`config.mk`:
```
export PLATFORM = ihp-sg13g2
export DESIGN_NAME = tff_toggle_sched_flat
export DESIGN_NICKNAME = d
export VERILOG_FILES = /design/src/rtl/tff_toggle_sched_pkg.sv /design/src/rtl/tff_toggle_sched_if.sv /design/src/rtl/tff_bank.sv /design/src/rtl/tff_toggle_sched.sv /design/src/flat_wrapper.sv
export SDC_FILE = /design/constraint.sdc
export NUM_CORES = 1
export LEC_CHECK = 0
export BUFFER_PORTS_ARGS = -buffer_cell sg13g2_buf_2
export CAP_MARGIN = 40
export CORE_MARGIN = 20
export CORE_UTILIZATION = 52
export CTS_CLUSTER_DIAMETER = 100
export DETAILED_ROUTE_END_ITERATION = 6
export PLACE_DENSITY = 0.85
export SETUP_SLACK_MARGIN = 0.05
export SKIP_CTS_REPAIR_TIMING = 1
export SLEW_MARGIN = 20
export SYNTH_ARGS = -nofsm -noshare
export SYNTH_HDL_FRONTEND = slang
export SYNTH_SLANG_ARGS = --single-unit
```
`constraint.sdc`:
```
create_clock -name clk -period 1.7 [get_ports clk]
set_input_delay 0.085 -clock clk [delete_from_list [all_inputs] [get_ports clk]]
set_output_delay 0.085 -clock clk [all_outputs]
set_load 0.005 [all_outputs]
```
`src/rtl/tff_toggle_sched_pkg.sv`:
```
// tff_sched_pkg: shared FSM state type and one-hot round-robin pick helper
package tff_sched_pkg;
  localparam int MAXREQ = 32;
  typedef enum logic [1:0] {IDLE, GRANT, PAUSE} state_t;
  function automatic logic [MAXREQ-1:0] rr_pick(input logic [MAXREQ-1:0] elig, input int n, input int ptr);
    logic [MAXREQ-1:0] r;
    int idx;
    r = '0;
    for (int i = 0; i < MAXREQ; i++) begin
      idx = (ptr + i) % n;
      if (i < n && r == '0 && elig[idx]) r[idx] = 1'b1;
    end
    return r;
  endfunction
endpackage

```
`src/rtl/tff_toggle_sched_if.sv`:
```
// tff_toggle_sched_if: requester-side and bank-side signal bundle of the toggle scheduler
interface tff_toggle_sched_if #(parameter int NREQ = 4, parameter int WIDTH = 8, parameter int CNT_W = 16);
  logic [NREQ-1:0] req;
  logic [NREQ*WIDTH-1:0] mask;
  logic hold;
  logic clr;
  logic [NREQ-1:0] gnt;
  logic busy;
  logic [WIDTH-1:0] q;
  logic [CNT_W-1:0] grant_cnt;
  modport master (output req, mask, hold, clr, input gnt, busy, q, grant_cnt);
  modport slave (input req, mask, hold, clr, output gnt, busy, q, grant_cnt);
endinterface

```
`src/rtl/tff_bank.sv`:
```
// tff_bank: WIDTH T flip-flops with async active-low reset and sync clear that beats toggling
module tff_bank #(parameter int WIDTH = 8) (
  input  logic             clk,
  input  logic             rst,
  input  logic             clr,
  input  logic [WIDTH-1:0] t,
  output logic [WIDTH-1:0] q
);
  // Toggle where t is set; a clear drops any toggle arriving on the same edge
  always_ff @(posedge clk or negedge rst)
    if (!rst) q <= '0;
    else q <= clr ? '0 : q ^ t;
endmodule

```
`src/rtl/tff_toggle_sched.sv`:
```
// tff_toggle_sched: round-robin sharing of one T flip-flop bank; define TFF_SCHED_FIXED_PRIO_EN for fixed lowest-index priority
module tff_toggle_sched
  import tff_sched_pkg::*;
#(parameter int NREQ = 4, parameter int WIDTH = 8, parameter int CNT_W = 16) (
  input logic clk,
  input logic rst,
  tff_toggle_sched_if.slave bus
);
  state_t state;
  logic [NREQ-1:0] gnt, elig, pick;
  logic [WIDTH-1:0] t_vec, pick_mask;
  logic [CNT_W-1:0] cnt;
  logic go;
  assign elig = (state != PAUSE && !bus.hold) ? bus.req & ~gnt : '0;
  assign go = |elig;
`ifdef TFF_SCHED_FIXED_PRIO_EN
  assign pick = NREQ'(rr_pick(MAXREQ'(elig), NREQ, 0));
`else
  localparam int PW = (NREQ > 1) ? $clog2(NREQ) : 1;
  logic [PW-1:0] ptr, nxt_ptr;
  assign pick = NREQ'(rr_pick(MAXREQ'(elig), NREQ, int'(ptr)));
  // Next search start is just past the winner; unchanged when nobody wins
  always_comb begin
    nxt_ptr = ptr;
    for (int i = 0; i < NREQ; i++) if (pick[i]) nxt_ptr = (i == NREQ - 1) ? '0 : PW'(i + 1);
  end
  // Round-robin pointer register
  always_ff @(posedge clk or negedge rst)
    if (!rst) ptr <= '0;
    else ptr <= nxt_ptr;
`endif
  // Winner's mask becomes the bank's toggle vector
  always_comb begin
    pick_mask = '0;
    for (int i = 0; i < NREQ; i++) pick_mask |= pick[i] ? bus.mask[i*WIDTH +: WIDTH] : '0;
  end
  // Grant FSM with registered grant, toggle vector and saturating grant count
  always_ff @(posedge clk or negedge rst)
    if (!rst) begin
      state <= IDLE;
      gnt <= '0;
      t_vec <= '0;
      cnt <= '0;
    end else begin
      state <= bus.hold ? PAUSE : go ? GRANT : IDLE;
      gnt <= pick;
      t_vec <= pick_mask;
      cnt <= (go && cnt != '1) ? cnt + 1'b1 : cnt;
    end
  tff_bank #(.WIDTH(WIDTH)) u_bank (.clk(clk), .rst(rst), .clr(bus.clr), .t(t_vec), .q(bus.q));
  assign bus.gnt = gnt;
  assign bus.busy = (state == GRANT);
  assign bus.grant_cnt = cnt;
endmodule

```
`src/flat_wrapper.sv`:
```
// flat-port wrapper written by rule: the top's interface ports become plain ports
module tff_toggle_sched_flat import tff_sched_pkg::*;
#(parameter int NREQ = 4, parameter int WIDTH = 8, parameter int CNT_W = 16)
  (clk, rst, bus_req, bus_mask, bus_hold, bus_clr, bus_gnt, bus_busy, bus_q, bus_grant_cnt);
  tff_toggle_sched_if #(.NREQ(NREQ), .WIDTH(WIDTH), .CNT_W(CNT_W)) bus_i ();
  input logic clk;
  input logic rst;
  input wire logic [$bits(bus_i.req)-1:0] bus_req;
  input wire logic [$bits(bus_i.mask)-1:0] bus_mask;
  input wire logic [$bits(bus_i.hold)-1:0] bus_hold;
  input wire logic [$bits(bus_i.clr)-1:0] bus_clr;
  output wire logic [$bits(bus_i.gnt)-1:0] bus_gnt;
  output wire logic [$bits(bus_i.busy)-1:0] bus_busy;
  output wire logic [$bits(bus_i.q)-1:0] bus_q;
  output wire logic [$bits(bus_i.grant_cnt)-1:0] bus_grant_cnt;
  assign bus_i.req = bus_req;
  assign bus_i.mask = bus_mask;
  assign bus_i.hold = bus_hold;
  assign bus_i.clr = bus_clr;
  assign bus_gnt = bus_i.gnt;
  assign bus_busy = bus_i.busy;
  assign bus_q = bus_i.q;
  assign bus_grant_cnt = bus_i.grant_cnt;
  tff_toggle_sched #(.NREQ(NREQ), .WIDTH(WIDTH), .CNT_W(CNT_W)) u_core (.clk(clk), .rst(rst), .bus(bus_i));
endmodule
```
`ihp-sg13g2_excerpts/config.mk`:
```
# Some lines of ihp-sg13g2/config.mk
# A value set with ?= is a default, which the design's own settings replace.
export DONT_USE_CELLS += \
sg13g2_lgcp_1 \
sg13g2_sighold \
sg13g2_slgcp_1 \
sg13g2_dfrbp_2
export MIN_ROUTING_LAYER    ?= Metal2
export MAX_ROUTING_LAYER    ?= Metal5
```
`ihp-sg13g2_excerpts/tech.lef`:
```
# Some lines of ihp-sg13g2/lef/sg13g2_tech.lef
LAYER Metal1
  TYPE ROUTING ;
  DIRECTION HORIZONTAL ;
  PITCH 0.42 ;
  WIDTH 0.16 ;
END Metal1
LAYER Metal2
  TYPE ROUTING ;
  DIRECTION VERTICAL ;
  PITCH 0.48 ;
  WIDTH 0.20 ;
END Metal2
LAYER Metal3
  TYPE ROUTING ;
  DIRECTION HORIZONTAL ;
  PITCH 0.42 ;
  WIDTH 0.20 ;
END Metal3
LAYER Metal4
  TYPE ROUTING ;
  DIRECTION VERTICAL ;
  PITCH 0.48 ;
  WIDTH 0.20 ;
END Metal4
LAYER Metal5
  TYPE ROUTING ;
  DIRECTION HORIZONTAL ;
  PITCH 0.42 ;
  WIDTH 0.20 ;
END Metal5
# Some lines of ihp-sg13g2/lef/sg13g2_stdcell.lef
SITE CoreSite
  CLASS CORE ;
  SIZE 0.48 BY 3.78 ;
END CoreSite
```
`ihp-sg13g2_excerpts/setRC.tcl`:
```
# Some lines of ihp-sg13g2/setRC.tcl
# kohm/um and pF/um, for estimates until the routed wires are extracted.
set_layer_rc -layer Metal2 -resistance 2.53519E-03 -capacitance 1.69121E-04
set_layer_rc -layer Metal3 -resistance 1.54329E-03 -capacitance 1.82832E-04
set_layer_rc -layer Metal4 -resistance 6.31424E-04 -capacitance 1.66454E-04
set_layer_rc -layer Metal5 -resistance 6.84051E-04 -capacitance 8.57431E-05
set_wire_rc -signal -resistance 2.07259E-03 -capacitance 1.73072E-04
set_wire_rc -clock -resistance 2.48603E-03 -capacitance 1.44812E-04
```
`ihp-sg13g2_excerpts/cells.lib`:
```
/* Excerpt of the cell library that the flow read, with its values unchanged. Cells: for some kinds
   of gate, the type with the most total area after synthesis of run 1. It also covers part of the
   worst setup path after synthesis of run 1. Delay tables are given for some arcs of that path, cut
   to the rows and columns near its slews and loads. Where several tables fit an arc's edges, the
   slowest sets its delay; tables that set no delay on this path are left out. Further tables are
   examples, with their first few index points only. Everything else is left out. */
/* ihp-sg13g2/lib/sg13g2_stdcell_typ_1p20V_25C.lib */
library (sg13g2_stdcell_typ_1p20V_25C) {
  delay_model : table_lookup;
  capacitive_load_unit (1,pf);
  leakage_power_unit : "1pW";
  time_unit : "1ns";
  voltage_unit : "1V";
  input_threshold_pct_fall : 50;
  input_threshold_pct_rise : 50;
  nom_temperature : 25;
  nom_voltage : 1.2;
  output_threshold_pct_fall : 50;
  output_threshold_pct_rise : 50;
  slew_lower_threshold_pct_fall : 20;
  slew_lower_threshold_pct_rise : 20;
  slew_upper_threshold_pct_fall : 80;
  slew_upper_threshold_pct_rise : 80;
  operating_conditions (sg13g2_stdcell_typ_1p20V_25C) {
    process : 1;
    temperature : 25;
    voltage : 1.2;
  }
  power_lut_template (POWER_7x7ds1) {
    variable_1 : input_transition_time;
    variable_2 : total_output_net_capacitance;
  }
  lu_table_template (TIMING_DELAY_7x7ds1) {
    variable_1 : input_net_transition;
    variable_2 : total_output_net_capacitance;
  }
  power_lut_template (passive_POWER_7x1ds1) {
    variable_1 : input_transition_time;
  }
  cell (sg13g2_and4_1) {
    area : 14.5152;
    pin (X) {
      direction : "output";
      function : "(A*B*C*D)";
      timing () {
        related_pin : "C";
        timing_sense : positive_unate;
        timing_type : combinational;
        cell_rise (TIMING_DELAY_7x7ds1) {
          index_1 ("0.0186, 0.0966");
          index_2 ("0.001, 0.0234, 0.039");
          values ( \
            "0.135677, 0.218892, 0.264012", \
            "0.163985, 0.247489, 0.292928" \
          );
        }
      }
    }
    pin (A) {
      direction : "input";
      capacitance : 0.00236977;
    }
    pin (B) {
      direction : "input";
      capacitance : 0.00249579;
    }
    pin (C) {
      direction : "input";
      capacitance : 0.00249119;
    }
    pin (D) {
      direction : "input";
      capacitance : 0.00249915;
    }
  }
  cell (sg13g2_dfrbpq_1) {
    area : 48.9888;
    cell_leakage_power : 510.516;
    pin (Q) {
      direction : "output";
      function : "IQ";
      timing () {
        related_pin : "CLK";
        timing_sense : non_unate;
        timing_type : rising_edge;
        cell_rise (TIMING_DELAY_7x7ds1) {
          index_1 ("0.0186, 0.0966");
          index_2 ("0.001, 0.0234, 0.039");
          values ( \
            "0.156312, 0.221556, 0.264872", \
            "0.193883, 0.259702, 0.303134" \
          );
        }
      }
    }
    pin (CLK) {
      direction : "input";
      capacitance : 0.00276968;
      internal_power () {
        rise_power (passive_POWER_7x1ds1) {
          index_1 ("0.0186, 0.0966, 0.174");
          values ( \
            "0.0110468, 0.0106605, 0.0106869" \
          );
        }
      }
    }
    pin (D) {
      direction : "input";
      capacitance : 0.00141962;
    }
    pin (RESET_B) {
      direction : "input";
      capacitance : 0.00508666;
    }
    ff (IQ,IQN) {
      clear : "RESET_B'";
      clocked_on : "CLK";
      next_state : "D";
    }
  }
  cell (sg13g2_nand3_1) {
    area : 9.072;
    cell_leakage_power : 87.1848;
    pin (Y) {
      direction : "output";
      function : "!(A*B*C)";
    }
    pin (A) {
      direction : "input";
      capacitance : 0.00287977;
    }
    pin (B) {
      direction : "input";
      capacitance : 0.00300949;
    }
    pin (C) {
      direction : "input";
      capacitance : 0.00297917;
    }
  }
  cell (sg13g2_nand4_1) {
    area : 10.8864;
    pin (Y) {
      direction : "output";
      function : "!(A*B*C*D)";
      timing () {
        related_pin : "D";
        timing_sense : negative_unate;
        timing_type : combinational;
        cell_fall (TIMING_DELAY_7x7ds1) {
          index_1 ("0.0186, 0.0966, 0.174, 0.3294");
          index_2 ("0.001, 0.0234");
          values ( \
            "0.0829563, 0.26089", \
            "0.108794, 0.289985", \
            "0.1265, 0.313436", \
            "0.15249, 0.354015" \
          );
        }
      }
    }
    pin (A) {
      direction : "input";
      capacitance : 0.00287103;
    }
    pin (B) {
      direction : "input";
      capacitance : 0.00301034;
    }
    pin (C) {
      direction : "input";
      capacitance : 0.00302907;
    }
    pin (D) {
      direction : "input";
      capacitance : 0.00299934;
    }
  }
  cell (sg13g2_nor4_2) {
    area : 21.7728;
    pin (Y) {
      direction : "output";
      function : "!(A+B+C+D)";
      timing () {
        related_pin : "D";
        timing_sense : negative_unate;
        timing_type : combinational;
        cell_rise (TIMING_DELAY_7x7ds1) {
          index_1 ("0.174, 0.3294, 0.6408");
          index_2 ("0.001, 0.0468");
          values ( \
            "0.10441, 0.392836", \
            "0.129409, 0.45039", \
            "0.166101, 0.55329" \
          );
        }
      }
    }
    pin (A) {
      direction : "input";
      capacitance : 0.00575888;
    }
    pin (B) {
      direction : "input";
      capacitance : 0.00571716;
    }
    pin (C) {
      direction : "input";
      capacitance : 0.00567206;
    }
    pin (D) {
      direction : "input";
      capacitance : 0.00553397;
    }
  }
  cell (sg13g2_xnor2_1) {
    area : 14.5152;
    cell_leakage_power : 194.767;
    pin (Y) {
      direction : "output";
      function : "!(A^B)";
      timing () {
        related_pin : "B";
        timing_sense : positive_unate;
        timing_type : combinational;
        when : "A";
        cell_fall (TIMING_DELAY_7x7ds1) {
          index_1 ("0.0966, 0.174");
          index_2 ("0.001, 0.0234");
          values ( \
            "0.103958, 0.197621", \
            "0.124748, 0.219568" \
          );
        }
      }
      internal_power () {
        related_pin : "B";
        rise_power (POWER_7x7ds1) {
          index_1 ("0.0186, 0.0966");
          index_2 ("0.001, 0.0234, 0.039");
          values ( \
            "0.00795466, 0.0079216, 0.00774113", \
            "0.00761747, 0.00777512, 0.00773681" \
          );
        }
      }
    }
    pin (A) {
      direction : "input";
      capacitance : 0.00562179;
    }
    pin (B) {
      direction : "input";
      capacitance : 0.00508831;
    }
  }
}
```
### Word level (Yosys, flattened, before mapping)

Cells that the tools add are included.

* add/subtract/negate cells: 4
* $lt $le $gt $ge: 8
* eq/ne operators: 3
* muxes and demuxes: 35
* bitwise operators: 12
* reductions and logical operators: 18

Operators by type and width (count)
* $logic_not 32->1: 3
* $mux 32: 2
* $or 32x32->32: 2
* $mux 8: 5
* $or 8x8->8: 3
* $lt 3x7->1 const B: 3
* $add 16x1->16 const B: 1
* $ne 16x16->1 const B: 1
* $mux 1: 12
* $mux 4: 3
* $mux 2: 5
* $bmux 1 s3: 3
* $demux 1 s3: 3
* $ge 3x1->1 const B: 3
* $logic_and 1x1->1: 9
* $xor 8x8->8: 1
* $lt 2x6->1 const B: 1
* $reduce_or 2->1: 3
* $add 2x2->2 const B: 2
* $and 4x4->4: 1
* $not 4->4: 1
* $or 4x4->4: 1
* $reduce_bool 4->1: 1
* $reduce_or 4->1: 1
* other kinds (8): 10

* register bits after elaboration: 40
* input bits: 40
* output and inout port bits: 29
* word-level logic and storage cells: 86

### Depth between registers and ports, before layout

Gate-level depths: netlist of run 1.

* depth in word-level cells: 19
* gate-level depth with buffers: 7
* depth with buffers taken out: 5

### Hierarchy

Synthesis of run 1 repeated with hierarchy kept, for this count alone.

* cells, all modules: 209
* area total of the unflattened synthesis: 3634.1 um^2

By module, submodules not included
* tff_toggle_sched: instances 1, cells an instance 185, area an instance 3068.0 um^2, seq. area each 1567.6 um^2
* tff_bank: instances 1, cells an instance 24, area an instance 566.1 um^2, seq. area each 391.9 um^2

### Worst setup path before layout of run 1

No wires, ideal clock.

* path kind: reg2reg
* start: register u_core.cnt[2], in the netlist u_core.bus.grant_cnt[2]
* end: register u_core.cnt[10], in the netlist u_core.bus.grant_cnt[10]
* setup time: 0.123 ns
* arrival time: 1.086 ns
* required time: 1.577 ns
* path slack: 0.491 ns
* stages on the path, launching flop included: 6
* buffers on the path: 0
* period minus slack after synthesis: 1.209 ns
* path through: dfrbpq_1 and4_1 nand4_1 nor4_2 nand4_1 xnor2_1

* longest elaborated chain between the ends: 2
* elaborated cells on any way between the ends: 3
* classes of those cells: add/sub (1); eq/ne (1); reduce/logical (1)

Ends and longest elaborated chain
* from (decl): line tff_toggle_sched.sv:12 `logic [CNT_W-1:0] cnt;`
* from (signal assigned): line tff_toggle_sched.sv:48 `cnt <= (go && cnt != '1) ? cnt + 1'b1 : cnt;`
* parallel branches: the longest is 2 deep, another holds $add 16x1->16

Parallel ways; which one is timed is not known.
A chain may end at the register's enable or synchronous reset.

### Worst setup path in the final report of run 1

* start: register u_core.cnt[0], in the netlist u_core.bus.grant_cnt[0]
* end: register u_core.cnt[10], in the netlist u_core.bus.grant_cnt[10]

The elaborated chain is that of the path after synthesis.

### The excerpt's cells in the synthesized netlist of run 1

Instances and area
* dfrbpq_1: count 40, area of all instances 1959.6 um^2
* xnor2_1: count 16, area of all instances 232.2 um^2
* nand3_1: count 23, area of all instances 208.7 um^2
* nand4_1: count 14, area of all instances 152.4 um^2
* nor4_2: count 3, area of all instances 65.3 um^2
* and4_1: count 2, area of all instances 29.0 um^2
* other types (20): count 111, area of all instances 963.4 um^2
* total: count 209, area of all instances 3610.6 um^2

### Worst setup path after synthesis of run 1, arc by arc

No wires, ideal clock.

* path kind: reg2reg
* launch clock arrival: 0.0000 ns

Arcs
* dfrbpq_1: pins CLK to Q, transitions rise to rise, input slew 0.0000 ns, output load 0.0161 pF, arc delay 0.1912 ns, arrival at the output 0.1912 ns
* and4_1: pins C to X, transitions rise to rise, input slew 0.0751 ns, output load 0.0088 pF, arc delay 0.1852 ns, arrival at the output 0.3765 ns
* nand4_1: pins D to Y, transitions rise to fall, input slew 0.0614 ns, output load 0.0135 pF, arc delay 0.1976 ns, arrival at the output 0.5740 ns
* nor4_2: pins D to Y, transitions fall to rise, input slew 0.1846 ns, output load 0.0206 pF, arc delay 0.2304 ns, arrival at the output 0.8044 ns
* nand4_1: pins D to Y, transitions rise to fall, input slew 0.2443 ns, output load 0.0051 pF, arc delay 0.1734 ns, arrival at the output 0.9778 ns
* xnor2_1: pins B to Y, transitions fall to fall, input slew 0.1066 ns, output load 0.0014 pF, arc delay 0.1084 ns, arrival at the output 1.0862 ns

* arrival time: 1.0862 ns
* required time: 1.5769 ns
* path slack: 0.4907 ns

==> flow_metrics.env, run 1 <==
export IMPL_status="completed"
export IMPL_multi_input_area_sq_mm=0.001535
export IMPL_synth_nets=249
export IMPL_crit_chain="and4_1 > nand4_1 > nor4_2 > nand4_1 > xnor2_1"
export IMPL_intPower_mw=1.878
export IMPL_nets=339
export IMPL_irDropWorstVdd_mv=3.804
export IMPL_nWellTaps=0
export IMPL_nFillCells=318
export IMPL_path_clk_slew_ns=0.04
export IMPL_grtUsageTotal_pct=6.943
export IMPL_slew_viol_final=0
export IMPL_cts_sinks=40
export IMPL_root_buffer="buf_4"
export IMPL_worstPathRequired_ns=1.81
export IMPL_p_leak_nw=159.9
export IMPL_drt_pass1_iterations=4
export IMPL_rrSetupSlack_ns=0.34
export IMPL_io_buffers=68
export IMPL_path_depth=5
export IMPL_drv_fanout=0
export IMPL_initial_core_util_pct=54.78
export IMPL_avgSynthCellArea_sq_um=17.28
export IMPL_busiest_layer="Metal2"
export IMPL_antenna_diode_count=0
export IMPL_first_iter_violations=74
export IMPL_fin_crit_sh_pct=80.29
export IMPL_grt_metal3_usage_pct=9.563
export IMPL_dp_hpwl_um=6016
export IMPL_p_sw_share_pct=19.99
export IMPL_area_growth_pct=23.12
export IMPL_fin_skew_ns=0.004758
export IMPL_synth_main_ff_cell="dfrbpq_1"
export IMPL_clock_latency_ns=0.23
export IMPL_vias=1705
export IMPL_die_area_sq_mm=0.01521
export IMPL_comb_power_share_pct=16.8
export IMPL_setup_viol=0
export IMPL_synthCells=209
export IMPL_gp_congestion=0.5308
export IMPL_cts_htree_levels=3
export IMPL_critPathMaxFanout=6
export IMPL_p_clk_share_pct=16.6
export IMPL_synth_largest_area_cell="dfrbpq_1"
export IMPL_power_switching_mw=0.4693
export IMPL_coreArea_sq_mm=0.006592
export IMPL_hold_depth=3
export IMPL_yosys_cell_types_count=26
export IMPL_ys_top_cells_by_area="dfrbpq_1, xnor2_1, nand3_1, or2_1, nand4_1"
export IMPL_die_x_um=123.3
export IMPL_grt_pass1_vias=1755
export IMPL_antenna_left=0
export IMPL_grt_max_degree=9
export IMPL_crit_type="reg2reg"
export IMPL_worst_path_most_repeated_cell="nand4_1"
export IMPL_rsz0062_at_grt="false"
export IMPL_use_metal4_pct=0.1845
export IMPL_numCtsBuffers=9
export IMPL_io_pins=69
export IMPL_path_buf_inv=0
export IMPL_yosysSeqAreaShare_pct=54.27
export IMPL_drt_wl_total_um=7416
export IMPL_yosys_warnings=1
export IMPL_clk_path_buf_depth=2
export IMPL_cap_violations=0
export IMPL_min_path_type="in2reg"
export IMPL_setup_tns_ns=0
export IMPL_drc=0
export IMPL_cts_tree="built"
export IMPL_startpoint_type="flop"
export IMPL_slew_headroom_pct=85.91
export IMPL_overflow=0
export IMPL_crit_slowest_cell="nor4_2"
export IMPL_crit_family="simple AND/OR/NAND/NOR gates"
export IMPL_cp_arrival_ns=1.47
export IMPL_place_ws_ns=0.3477
export IMPL_rows=21
export IMPL_yosysTopAreaCellShare_pct=54.27
export IMPL_hold_violations=0
export IMPL_max_stage_delay_ns=0.29
export IMPL_power_density_mw_per_mm2=528.0
export IMPL_endpoint_kind="flop"
export IMPL_tightest_slew_ns=0.3532
export IMPL_drive_above_1_share_pct=27.27
export IMPL_wl_per_cell_um=24.97
export IMPL_antenna_found_initial=0
export IMPL_fmax_ghz=0.7326
export IMPL_setup_ws_ns=0.3351
export IMPL_timing_final_crit_period_ns=1.365
export IMPL_via_per_inst=5.741
export IMPL_die_height_um=123.3
export IMPL_use_metal2_pct=19.31
export IMPL_synth_area_sq_mm=0.003611
export IMPL_pwr_share_seq_pct=66.6
export IMPL_seq_area_sq_mm=0.001960
export IMPL_r2r_cells=5
export IMPL_ys_seq_elements=40
export IMPL_grt_pass1_wl_um=11520
-- cells in the final DEF (no fill, tap or decap), types with 8 or more instances in the layout --
cell type  instances
buf_2             68
dfrbpq_1          40
nand3_1           23
or2_1             18
nand2_1           16
xnor2_1           16
buf_1             16
nand4_1           14
nor2_1            13
inv_1             13
buf_4              9
a21oi_1            8
-- flip-flops by register name, indices dropped and copies added (netlist names) --
register,count
u_core.bus.gnt,4
u_core.bus.grant_cnt,16
u_core.state,2
u_core.u_bank.q,8
u_core.ptr,2
u_core.t_vec,8
-- routing by layer --
metal	share of wire, %	vias to the layer above	wire length, um
Metal5	0.49	-	36
Metal4	4.7	2	348
Metal3	40	48	2930
Metal2	55	734	4100
Metal1	-	921	-
-- worst register-to-register path, stage delays in order (launching register included) --
cell and delay (ns):
dfrbpq_1 0.23, and4_1 0.19, nand4_1 0.23, nor4_2 0.29, nand4_1 0.19, xnor2_1 0.11
-- power by group through the flow --
stage                     registers (mW)  clock network [mW]  logic (mW)
after floorplan                     1.57                   0       0.196
after global placement              1.57                   0       0.390
after detailed placement            1.58                   0       0.397
after CTS                           1.56               0.402       0.400
after global routing                1.58               0.435       0.442
final                               1.56               0.390       0.394
-- Yosys cell counts, types with 2 or more instances --
| master | instances |
|---|---|
| a21oi_1 | 8 |
| nand4_1 | 14 |
| buf_1 | 5 |
| a21o_1 | 3 |
| and3_1 | 2 |
| or2_1 | 18 |
| a22oi_1 | 2 |
| mux2_1 | 3 |
| nor4_2 | 3 |
| o21ai_1 | 3 |
| and2_1 | 3 |
| nor2b_1 | 7 |
| nand2_1 | 16 |
| dfrbpq_1 | 40 |
| xnor2_1 | 16 |
| nand3_1 | 23 |
| nor3_1 | 2 |
| nand2b_1 | 6 |
| nor4_1 | 3 |
| inv_1 | 13 |
| nor2_1 | 13 |
| and4_1 | 2 |
-- logic make-up (layout without fill, tap and decap cells) --
family	after synthesis	count (layout)	synth area share [%]
xor+xnor	17	17	6.834
flops	40	40	54.27
simple gates	114	114	29.75
buf+inv	19	107	3.216
mux	3	3	1.508
compound gates	16	16	4.420
-- per-stage QoR --
step | total power [mW] | instance area [sq um] | utilization, % | hold slack (ns) | std cells
4_1_cts | 2.366 | 4429 | 67.19 | -0.03051 | 296
3_3_place_gp | 1.960 | 4298 | 65.21 | 0.2086 | 287
5_1_grt | 2.453 | 4445 | 67.44 | 0.04273 | 297
2_1_floorplan | 1.770 | 3611 | - | 0.1172 | 209
3_5_place_dp | 1.977 | 4298 | 65.21 | 0.2118 | 287
6_report | 2.347 | 4445 | 67.44 | 0.05518 | 297
-- layout make-up --
class                   instances  area share (%)
flip-flops and latches         40           44.08
multi-input cells             150           34.53
repair buffers                 85           16.86
clock buffers                   9           2.939
inverters                      13           1.592
-- worst paths after layout --
path,startpoint,endpoint
setup / recovery,u_core.bus.grant_cnt[0]$_DFFE_PN0P_,u_core.bus.grant_cnt[10]$_DFFE_PN0P_
hold / removal,bus_mask[30],u_core.t_vec[6]$_DFF_PN0_
setup reg to reg,u_core.bus.grant_cnt[0]$_DFFE_PN0P_,u_core.bus.grant_cnt[10]$_DFFE_PN0P_
hold reg to reg,u_core.bus.grant_cnt[3]$_DFFE_PN0P_,u_core.bus.grant_cnt[3]$_DFFE_PN0P_
max in group asynchronous,rst,u_core.t_vec[6]$_DFF_PN0_
min in group asynchronous,rst,u_core.bus.grant_cnt[11]$_DFFE_PN0P_
(Power assumes the default switching activity.)
==> run 2: changes to the inputs <==
==> constraint.sdc (replaced) <==
create_clock -name clk -period 1.3 [get_ports clk]
set_input_delay 0.065 -clock clk [delete_from_list [all_inputs] [get_ports clk]]
set_output_delay 0.065 -clock clk [all_outputs]
set_load 0.005 [all_outputs]
==> run 2 against run 1 <==
Worst hold slack worse by 0.022 ns. Largest power group unchanged. Highest routed layer is now Metal4. Die area stayed put. Sequential power rose by 32%.
==> flow_metrics.env, run 2 (same netlist as run 1, synthesis figures left out) <==
export IMPL_p_leak_nw=149.5
export IMPL_grtUsageTotal_pct=7.175
export IMPL_max_stage_delay_ns=0.22
export IMPL_crit_type="reg2reg"
export IMPL_first_iter_violations=68
export IMPL_root_buffer="buf_4"
export IMPL_fin_crit_sh_pct=95.15
export IMPL_r2r_cells=6
export IMPL_path_depth=6
export IMPL_setup_tns_ns=0
export IMPL_rsz0062_at_grt="true"
export IMPL_slew_viol_final=0
export IMPL_cts_htree_levels=3
export IMPL_clock_latency_ns=0.22
export IMPL_cap_violations=0
export IMPL_io_buffers=68
export IMPL_antenna_found_initial=0
export IMPL_placed_cells=296
export IMPL_grt_pass1_wl_um=12100
export IMPL_initial_core_util_pct=54.78
export IMPL_worstPathRequired_ns=1.39
export IMPL_final_common_cell="buf_2"
export IMPL_tightest_slew_ns=0.2449
export IMPL_largest_reg_flops=16
export IMPL_utilization_pct=69.94
export IMPL_power_density_mw_per_mm2=676.9
export IMPL_dp_hpwl_um=6305
export IMPL_grt_max_degree=9
export IMPL_cp_arrival_ns=1.33
export IMPL_worst_path_most_repeated_cell="nand4_1"
export IMPL_numCtsBuffers=9
export IMPL_cts_tree="built"
export IMPL_crit_slowest_cell="dfrbpq_1"
export IMPL_critPathMaxFanout=5
export IMPL_grt_pass1_vias=1796
export IMPL_vias=1782
export IMPL_die_x_um=123.3
export IMPL_drc=0
export IMPL_die_area_sq_mm=0.01521
export IMPL_hold_violations=0
export IMPL_nWellTaps=0
export IMPL_final_cells=313
export IMPL_antenna_diode_count=0
export IMPL_crit_chain="nand4_1 > nor3_2 > nand4_1 > buf_1 > and3_1 > a21oi_1"
export IMPL_overflow=0
export IMPL_endpoint_kind="flop"
export IMPL_clk_path_buf_depth=2
export IMPL_nFillCells=324
export IMPL_io_pins=69
export IMPL_wl_per_cell_um=25.19
export IMPL_drv_fanout=0
export IMPL_fmax_ghz=0.8084
export IMPL_die_height_um=123.3
export IMPL_drt_pass1_iterations=4
export IMPL_antenna_left=0
export IMPL_rows=21
export IMPL_hold_depth=2
export IMPL_crit_family="simple AND/OR/NAND/NOR gates"
export IMPL_startpoint_type="flop"
export IMPL_timing_final_crit_period_ns=1.237
export IMPL_path_clk_slew_ns=0.04
export IMPL_layout_common_cells="buf_2, dfrbpq_1, buf_1, nand3_1, or2_1"
export IMPL_setup_viol=0
export IMPL_min_path_type="in2reg"
export IMPL_nets=355
export IMPL_gp_congestion=0.5302
export IMPL_via_per_inst=5.693
export IMPL_slew_headroom_pct=90.23
export IMPL_status="completed"
export IMPL_fin_skew_ns=0.003535
export IMPL_irDropWorstVdd_mv=4.538
export IMPL_drive_above_1_share_pct=30.67
export IMPL_coreArea_sq_mm=0.006592
export IMPL_drt_wl_total_um=7886
export IMPL_cts_sinks=40
export IMPL_area_growth_pct=27.69
export IMPL_path_buf_inv=1
run 2: cell count changes in the layout (fill, tap and decap cells not counted), sizes merged:
cell	delta
buf	+16
run 2: path summary, 6_finish.rpt:
check | startpoint | to | slack (ns)
max in group asynchronous | rst | u_core.u_bank.q[4]$_DFF_PN0_ | 0.82
hold reg to reg | u_core.bus.grant_cnt[3]$_DFFE_PN0P_ | u_core.bus.grant_cnt[3]$_DFFE_PN0P_ | 0.29
hold / removal | bus_clr | u_core.u_bank.q[6]$_DFF_PN0_ | 0.03
min in group asynchronous | rst | u_core.bus.grant_cnt[9]$_DFFE_PN0P_ | 0.05
setup / recovery | u_core.bus.grant_cnt[10]$_DFFE_PN0P_ | u_core.bus.grant_cnt[5]$_DFFE_PN0P_ | 0.06
setup reg to reg | u_core.bus.grant_cnt[10]$_DFFE_PN0P_ | u_core.bus.grant_cnt[5]$_DFFE_PN0P_ | 0.06
run 2: where the power goes:
part	internal, mW	switching, mW	total (mW)
combinational	0.285	0.266	0.551
sequential	1.95	0.105	2.06
clock	0.253	0.259	0.513
total	2.49	0.630	3.12
run 2: final cells by class:
class | count | area, sq um | area share, %
repair buffers | 101 | 885.4 | 19.21
inverters | 13 | 70.76 | 1.535
multi-input cells | 150 | 1557 | 33.77
flip-flops and latches | 40 | 1967 | 42.66
clock buffers | 9 | 130.6 | 2.834
run 2: metal layers:
layer	global-route usage (%)	up-vias	wire length [um]
Metal5	0	-	0
Metal4	0	0	210
Metal3	9.678	46	3080
Metal2	20.42	777	4595
Metal1	-	959	-
run 2: through the flow:
step	area, sq um	hold WS (ns)	power [mW]	setup slack [ns]
after CTS	4507	-0.03817	3.100	0.004089
after global placement	4376	0.1937	2.568	0.09649
after floorplan	3611	0.09723	2.314	0.09069
final	4610	0.03273	3.121	0.06305
after detailed placement	4376	0.1972	2.592	0.02436
after global routing	4610	0.02635	3.257	0.0009374
